`config.mk`:
```
export PLATFORM = ihp-sg13g2
export DESIGN_NAME = digit_serial_sub
export DESIGN_NICKNAME = d
export VERILOG_FILES = /design/src/rtl/digit_serial_sub_pkg.sv /design/src/rtl/digit_serial_sub_digit.sv /design/src/rtl/digit_serial_sub.sv
export SDC_FILE = /design/constraint.sdc
export NUM_CORES = 1
export LEC_CHECK = 0
export BUFFER_PORTS_ARGS = -buffer_cell sg13g2_buf_2
export CAP_MARGIN = 20
export CORE_MARGIN = 22
export CORE_UTILIZATION = 40
export CTS_CLUSTER_SIZE = 5
export DETAILED_ROUTE_END_ITERATION = 12
export PLACE_DENSITY = 0.59
export SLEW_MARGIN = 20
export SYNTH_ARGS = -nofsm -noshare
export SYNTH_HDL_FRONTEND = slang
export SYNTH_SLANG_ARGS = --single-unit
```
`constraint.sdc`:
```
create_clock -name clk -period 1.9 [get_ports clk]
set_input_delay 0.38 -clock clk [delete_from_list [all_inputs] [get_ports clk]]
set_output_delay 0.38 -clock clk [all_outputs]
set_load 0.05 [all_outputs]
```
`src/rtl/digit_serial_sub_pkg.sv`:
```
// Shared types and elaboration helpers for the digit-serial subtractor.
package digit_serial_sub_pkg;

    typedef enum logic [1:0] {
        IDLE = 2'd0,
        RUN  = 2'd1,
        DONE = 2'd2
    } state_t;

    function automatic int calc_ndig(input int width, input int digit);
        return width / digit;
    endfunction

    // A single-digit configuration still needs a one-bit counter to stay legal.
    function automatic int calc_cnt_w(input int ndig);
        return (ndig > 1) ? $clog2(ndig) : 1;
    endfunction

endpackage

```
`src/rtl/digit_serial_sub_digit.sv`:
```
// Combinational DIGIT-bit ripple of full-subtractor cells, LSB first.
module sub_digit
    import digit_serial_sub_pkg::*;
#(
    parameter int DIGIT = 4
) (
    input  logic [DIGIT-1:0] a_k,
    input  logic [DIGIT-1:0] b_k,
    input  logic             bin,
    output logic [DIGIT-1:0] diff_k,
    output logic             bout,
    output logic             msb_bin
);

    logic [DIGIT:0] borrow;

    always_comb begin
        borrow    = '0;
        diff_k    = '0;
        borrow[0] = bin;
        for (int i = 0; i < DIGIT; i++) begin
            diff_k[i]     = a_k[i] ^ b_k[i] ^ borrow[i];
            borrow[i + 1] = (~a_k[i] & b_k[i]) | (~(a_k[i] ^ b_k[i]) & borrow[i]);
        end
    end

    // The borrow entering the top bit is what the signed-overflow flag needs.
    assign bout    = borrow[DIGIT];
    assign msb_bin = borrow[DIGIT-1];

endmodule

```
`src/rtl/digit_serial_sub.sv`:
```
// Multi-cycle A - B - Bin subtractor, DIGIT bits per clock, valid/ready on both sides.
module digit_serial_sub
    import digit_serial_sub_pkg::*;
#(
    parameter int WIDTH = 16,
    parameter int DIGIT = 4
) (
    input  logic             clk,
    input  logic             rst_n,
    input  logic             in_valid,
    output logic             in_ready,
    input  logic [WIDTH-1:0] a,
    input  logic [WIDTH-1:0] b,
    input  logic             bin,
    output logic             out_valid,
    input  logic             out_ready,
    output logic [WIDTH-1:0] d,
    output logic             bout,
    output logic             ovf,
    output logic             zero
);

    localparam int NDIG  = calc_ndig(WIDTH, DIGIT);
    localparam int CNT_W = calc_cnt_w(NDIG);
    localparam logic [CNT_W-1:0] K_LAST = CNT_W'(NDIG - 1);

    generate
        if (WIDTH < 1 || DIGIT < 1 || (WIDTH % DIGIT) != 0) begin : g_bad_params
            $error("digit_serial_sub: WIDTH must be >= 1 and a multiple of DIGIT");
        end
    endgenerate

    state_t             state_q, state_d;
    logic [CNT_W-1:0]   k_q, k_d;
    logic               borrow_q, borrow_d;
    logic [WIDTH-1:0]   a_q, a_d;
    logic [WIDTH-1:0]   b_q, b_d;
    logic [WIDTH-1:0]   acc_q, acc_d;
    logic [WIDTH-1:0]   d_q, d_d;
    logic               bout_q, bout_d;
    logic               ovf_q, ovf_d;
    logic               zero_q, zero_d;

    logic [DIGIT-1:0]   diff_k;
    logic               borrow_next;
    logic               msb_borrow;
    logic [WIDTH-1:0]   d_full;

    // Operands shift right each digit, so the active digit always sits in the low bits.
    sub_digit #(.DIGIT(DIGIT)) u_digit (
        .a_k     (a_q[DIGIT-1:0]),
        .b_k     (b_q[DIGIT-1:0]),
        .bin     (borrow_q),
        .diff_k  (diff_k),
        .bout    (borrow_next),
        .msb_bin (msb_borrow)
    );

    // Digits enter at the top of the accumulator; after NDIG steps digit 0 reaches bit 0.
    assign d_full = (WIDTH'(diff_k) << (WIDTH - DIGIT)) | (acc_q >> DIGIT);

    always_comb begin
        state_d  = state_q;
        k_d      = k_q;
        borrow_d = borrow_q;
        a_d      = a_q;
        b_d      = b_q;
        acc_d    = acc_q;
        d_d      = d_q;
        bout_d   = bout_q;
        ovf_d    = ovf_q;
        zero_d   = zero_q;
        case (state_q)
            IDLE: begin
                if (in_valid) begin
                    a_d      = a;
                    b_d      = b;
                    borrow_d = bin;
                    k_d      = '0;
                    state_d  = RUN;
                end
            end
            RUN: begin
                a_d      = a_q >> DIGIT;
                b_d      = b_q >> DIGIT;
                acc_d    = d_full;
                borrow_d = borrow_next;
                k_d      = k_q + CNT_W'(1);
                if (k_q == K_LAST) begin
                    state_d = DONE;
                    k_d     = '0;
                    d_d     = d_full;
                    bout_d  = borrow_next;
                    ovf_d   = msb_borrow ^ borrow_next;
                    zero_d  = (d_full == '0);
                end
            end
            DONE: begin
                if (out_ready) begin
                    state_d = IDLE;
                end
            end
            default: state_d = IDLE;
        endcase
    end

    always_ff @(posedge clk or negedge rst_n) begin
        if (!rst_n) begin
            state_q  <= IDLE;
            k_q      <= '0;
            borrow_q <= 1'b0;
            a_q      <= '0;
            b_q      <= '0;
            acc_q    <= '0;
            d_q      <= '0;
            bout_q   <= 1'b0;
            ovf_q    <= 1'b0;
            zero_q   <= 1'b0;
        end else begin
            state_q  <= state_d;
            k_q      <= k_d;
            borrow_q <= borrow_d;
            a_q      <= a_d;
            b_q      <= b_d;
            acc_q    <= acc_d;
            d_q      <= d_d;
            bout_q   <= bout_d;
            ovf_q    <= ovf_d;
            zero_q   <= zero_d;
        end
    end

    assign in_ready  = (state_q == IDLE);
    assign out_valid = (state_q == DONE);
    assign d         = d_q;
    assign bout      = bout_q;
    assign ovf       = ovf_q;
    assign zero      = zero_q;

endmodule

```
==> flow_metrics.tcl, run 1 <==
set metrics [dict create \
    metal4_usage_pct 0 \
    avgRoutedWirePerCell_um 25.6 \
    clock_sinks 68 \
    cap_violations 0 \
    route.detailed.drc 0 \
    clkTransAtPathRegs_ns 0.03 \
    post-dp-hpwl_mm 8.23 \
    cp-start-kind "register" \
    routed_wl_mm 10.5 \
    slowest_delay_ns 0.24 \
    taps 0 \
    die_h_um 163 \
    gp_congestion 0.526 \
    powerDensity_mw_per_mm2 902 \
    post-route-util_pct 48.5 \
    synth_seq_area_share_pct 59.1 \
    whs_ns 0.252 \
    final-hold-violation-count 0 \
    outcome "finished with violations" \
    slew_headroom_pct 83.3 \
    crit_family "buffers and inverters" \
    violations "max-fanout violations" \
    use_metal2_pct 14.2 \
    grt_antenna_before_repair 0 \
    row_count 31 \
    syn_avg_cell_area_um2 18.7 \
    layout.nets 436 \
    timing_worst_setup_path_type "reg -> out" \
    fillers 833 \
    clk_latency_ns 0.33 \
    htree_num_levels 4 \
    skew_ns 0.00279 \
    core_mm2 0.0139 \
    die_area_mm2 0.0265 \
    antenna_left 0 \
    fmax_ghz 0.720 \
    dpl_cell_area_mm2 0.00629 \
    initial_utilization_pct 40.6 \
    viasPerCell 5.89 \
    synth_cell_types 26 \
    regArea_mm2 0.00333 \
    rsz0062_at_grt "false" \
    path_cells "inv_1, nor2_1, buf_2" \
    multi_input_area_mm2 0.00209 \
    syn_area_mm2 0.00564 \
    slowest_stage "dfrbpq_1" \
    dieWidth_um 163 \
    numCtsBuffers 17 \
    cts-root-buf "buf_4" \
    worst_slew_pin_slew_ns 0.418 \
    grt_remaining_overflow 0 \
    cts-resized-gates 0 \
    fin_cells 409 \
    setup_viol 0 \
    drv_fanout 1 \
    peakVddDrop_mv 6.78 \
    min_path_type "in -> reg" \
    yosysWarningCount 1 \
    crit_required_ns 1.52 \
    drive_gt1_share_pct 19.8 \
    drtIter0Drc 124 \
    path_buf_inv 2 \
    leakage_nw 482 \
    num_io_pins 58 \
    grt.metal3_usage_pct 9.18 \
    gr-usage-all-layers_pct 5.70 \
    grt_max_degree 17 \
    finalSetupTns_ns 0 \
    firstDrtPassIters 4 \
    area_growth_pct 19.6 \
    cts_max_path_buffers 2 \
    syn_nets 338 \
    postSynthCellCount 301 \
    postCtsSetupRepairBufs 0 \
    fin_crit_sh_pct 73.1 \
    endpoint_kind "output port" \
    finalCriticalPeriod_ns 1.39 \
    port_buffers 57 \
    drv_slew 0 \
    worstPathMaxFanout 5 \
    grt_pass1_vias 2572 \
    grt_pass1_wl_mm 16.4 \
    cts_tree "done" \
    synth-seq-cells 68 \
    dr_total_vias 2407 \
    postCtsHoldBufs 0 \
    dpl.cell_count 380 \
    stdcell_area_mm2 0.00674 \
    arrival_ns 1.01 \
    busiest_layer "Metal2" \
    antenna_cells 0 \
]
-- worst register-to-register path: cells and delay by family (launching register included) --
family | cells | stage delay (ns)
compound gates | 2 | 0.20
simple gates | 1 | 0.24
flops | 1 | 0.23
buf+inv | 3 | 0.47
-- cell type report --
cell class | count | area share [%]
Clock buffer | 17 | 5.81
Sequential cell | 68 | 49.4
Clock inverter | 12 | 0.969
Inverter | 5 | 0.404
Timing Repair Buffer | 98 | 12.4
Multi-Input combinational cell | 209 | 31.0
-- per-stage QoR --
step,power (mW),setup WS (ns)
after global placement,5.03,0.609
final,6.08,0.512
after CTS,6.15,0.494
after floorplan,4.52,0.788
after detailed placement,5.08,0.581
after global routing,6.44,0.427
-- per-layer routing --
layer   wire length, µm  vias to the layer above
Metal5                0                        -
Metal4              164                        0
Metal3             4760                       38
Metal2             5560                     1069
Metal1                -                     1300
-- where the power goes --
group / internal, mW / switching, mW / total [mW]
registers: 2.82 / 0.272 / 3.09
clock network: 0.653 / 0.403 / 1.06
logic: 0.795 / 1.14 / 1.93
total: 4.27 / 1.81 / 6.08
-- flip-flops by register name, indices dropped and copies added, names as in the netlist --
| name | count |
|---|---|
| a_q | 16 |
| acc_q | 12 |
| b_q | 16 |
| borrow_q | 1 |
| bout | 1 |
| d | 16 |
| k_q | 2 |
| ovf | 1 |
| state_q | 2 |
| zero | 1 |
-- layout by cell type, fill, tap and decap left out --
cell type  count
nor2b_1        3
nor2b_2        1
mux2_1        22
nor2_2         2
nor3_1         1
xnor2_1        5
dfrbpq_1      68
buf_2         60
and3_1         1
a21oi_1       25
o21ai_1       48
inv_1         17
nor2_1         5
a21o_1         1
and4_1         2
nand2_1       46
buf_8         17
nand2b_1       5
a22oi_1       10
nand3_1        3
nor4_1         3
and2_1        24
buf_1         37
a221oi_1       1
xor2_1         1
buf_4          1
-- logic make-up (layout without fill, tap and decap cells) --
| family | after synthesis | in the layout | share of synthesized area (%) |
|---|---|---|---|
| buffers and inverters | 24 | 132 | 3.83 |
| AOI/OAI and AO/OA | 85 | 85 | 14.2 |
| DFF | 68 | 68 | 59.1 |
| xor gates and xnor gates | 6 | 6 | 1.55 |
| muxes | 22 | 22 | 7.08 |
| and+or+nand+nor | 96 | 96 | 14.3 |
-- worst paths after layout --
path	from	endpoint	slack, ns	cells past startpoint
min	a[12]	a_q[12]	0.25	3
max in group asynchronous	rst_n	a_q[5]	1.08	3
max	state_q[1]	out_valid	0.51	3
max reg2reg	state_q[0]	b_q[6]	0.65	6
min in group asynchronous	rst_n	b_q[11]	0.29	1
min reg2reg	b_q[11]	b_q[11]	0.28	2
-- cells in the mapped netlist --
library cell | count | share of area (%)
and4_1 | 2 | 0.52
xnor2_1 | 5 | 1.3
dfrbpq_1 | 68 | 59
nor4_1 | 3 | 0.58
nor2_2 | 2 | 0.39
nor3_1 | 1 | 0.16
and2_1 | 24 | 3.9
nand3_1 | 3 | 0.48
inv_1 | 5 | 0.48
a221oi_1 | 1 | 0.26
nand2_1 | 46 | 5.9
nor2b_1 | 3 | 0.48
xor2_1 | 1 | 0.26
nor2_1 | 5 | 0.64
a21o_1 | 1 | 0.23
buf_1 | 13 | 1.7
buf_8 | 2 | 0.84
nor2b_2 | 1 | 0.23
mux2_1 | 22 | 7.1
a21oi_1 | 25 | 4.0
buf_4 | 2 | 0.52
o21ai_1 | 48 | 7.7
buf_2 | 2 | 0.32
a22oi_1 | 10 | 1.9
and3_1 | 1 | 0.23
nand2b_1 | 5 | 0.80
Power figures use the tool's default switching activity.
==> inputs of run 2 (changes only) <==
Settings changed: PLACE_DENSITY 0.59 to 0.62.
Clock period 1.9 ns to 1.2 ns, I/O delays scaled along.
==> run 2 against run 1 <==
  * The run still ends with max-fanout violations unresolved
  * Critical path type is now reg -> reg
  * Setup slack worse by 0.43 ns
  * Cell count up 2.4%
  * Clock power up 57%
  * Clock skew up 0.00067 ns
  * Largest power group unchanged
  * Combinational power up 65%
  * Power up 60%
  * Final area up 1.9%
  * Global-route usage about the same
  * First-iteration DRC count down 49%
==> flow_metrics.tcl, run 2 (same netlist as run 1, synthesis figures left out) <==
set metrics [dict create \
    outcome "finished with violations" \
    violations "max-fanout violations" \
    route.detailed.drc 0 \
    timing_worst_setup_path_type "reg -> reg" \
    worst_slew_pin_slew_ns 0.215 \
    leakage_nw 474 \
    die_area_mm2 0.0265 \
    routed_wl_mm 10.7 \
    powerDensity_mw_per_mm2 1420 \
    clk_latency_ns 0.33 \
    port_buffers 57 \
    taps 0 \
    stdcell_area_mm2 0.00687 \
    cts_tree "done" \
    final-hold-violation-count 0 \
    path_cells "nor2b_2, nand3_1, buf_2, buf_2, buf_2, mux2_1" \
    cts-root-buf "buf_4" \
    slowest_delay_ns 0.23 \
    layout_common_cells "dfrbpq_1 (65), buf_2 (64), o21ai_1 (48)" \
    row_count 31 \
    dr_total_vias 2410 \
    fillers 826 \
    finalSetupTns_ns 0 \
    min_path_type "in -> reg" \
    grt_antenna_before_repair 0 \
    arrival_ns 1.34 \
    finalCriticalPeriod_ns 1.12 \
    htree_num_levels 4 \
    post-dp-hpwl_mm 8.48 \
    setup_viol 0 \
    cap_violations 0 \
    antenna_cells 0 \
    cp-start-kind "register" \
    path_common_cell "buf_2" \
    clock_sinks 68 \
    layout.nets 446 \
    dpl_cell_area_mm2 0.00636 \
    grt_pass1_wl_mm 16.7 \
    drive_gt1_share_pct 22.2 \
    cts_max_path_buffers 2 \
    area_growth_pct 21.9 \
    postCtsHoldBufs 0 \
    multi_input_area_mm2 0.00209 \
    die_h_um 163 \
    dieWidth_um 163 \
    clkTransAtPathRegs_ns 0.03 \
    core_mm2 0.0139 \
    firstDrtPassIters 4 \
    fin_crit_sh_pct 93.5 \
    grt_pass1_vias 2614 \
    power_mw 9.76 \
    endpoint_kind "register" \
    slew_headroom_pct 91.4 \
    numCtsBuffers 17 \
    drtIter0Drc 63 \
    avgRoutedWirePerCell_um 25.5 \
    drv_slew 0 \
    slowest_stage "dfrbpq_1" \
    worstPathMaxFanout 8 \
    num_io_pins 58 \
    viasPerCell 5.75 \
    grt_remaining_overflow 0 \
    skew_ns 0.00346 \
    rsz0062_at_grt "false" \
    gp_congestion 0.529 \
    drv_fanout 1 \
    initial_utilization_pct 40.6 \
    grt_max_degree 17 \
    antenna_left 0 \
    fmax_ghz 0.891 \
    peakVddDrop_mv 19.4 \
    gr-usage-all-layers_pct 5.72 \
    final_common_cell "dfrbpq_1" \
    crit_required_ns 1.42 \
    regArea_mm2 0.00334 \
]
[run 2: cell count changes in the layout (fill, tap and decap cells not counted), moves of 2 or more]
| cell | delta |
|---|---|
| buf_4 | +3 |
| buf_2 | +4 |
| dfrbpq_1 | -3 |
| dfrbpq_2 | +3 |
| buf_1 | +2 |
[run 2: where the power goes]
part           switching (mW)  internal [mW]  total [mW]
registers               0.433           4.48        4.91
clock network           0.630           1.03        1.66
logic                    1.85           1.34        3.18
total                    2.91           6.85        9.76
[run 2: area by class of cell]
type / count / share of cell area (%)
Timing Repair Buffer: 108 / 13.9
Inverter: 5 / 0.396
Clock buffer: 17 / 5.71
Clock inverter: 12 / 0.951
Sequential cell: 68 / 48.6
Multi-Input combinational cell: 209 / 30.5
[run 2: routing by layer]
metal | wire (µm) | up-vias | GRT usage, %
Metal1 | - | 1317 | -
Metal2 | 5570 | 1077 | 13.7
Metal3 | 5040 | 16 | 9.66
Metal4 | 73 | 0 | 0.0348
Metal5 | 0 | - | 0
[run 2: repair_timing]
action | CTS | global route
setup buffers | 0 | 1
resized for setup | 6 | 7
pin swaps | 0 | 3
endpoints found under the setup margin | 2 | 13
[run 2: worst max-delay path, delay by kind of cell, from the launching register on]
| family | cells | cell delay, ns |
|---|---|---|
| flops | 1 | 0.23 |
| simple gates | 2 | 0.24 |
| mux | 1 | 0.15 |
| buf+inv | 3 | 0.38 |
[run 2: worst paths after layout]
path / from / slack (ns) / end / depth (start not counted)
max in group asynchronous: rst_n / 0.65 / acc_q[9] / 3
min in group asynchronous: rst_n / 0.14 / b_q[7] / 1
hold reg to reg: b_q[9] / 0.28 / b_q[9] / 2
setup reg to reg: state_q[0] / 0.08 / d[1] / 6
hold / removal: a[7] / 0.11 / a_q[7] / 3
setup / recovery: state_q[0] / 0.08 / d[1] / 6
[run 2: metrics by stage]
step / setup slack [ns] / hold WS [ns] / cells / utilization [%]
after global placement: 0.0646 / 0.271 / 388 / 45.7
after floorplan: 0.166 / 0.262 / 301 / -
after global routing: 0.00209 / 0.0980 / 419 / 49.4
after detailed placement: 0.0310 / 0.274 / 389 / 45.8
after CTS: 0.00899 / 0.102 / 418 / 49.2
final: 0.0779 / 0.110 / 419 / 49.4
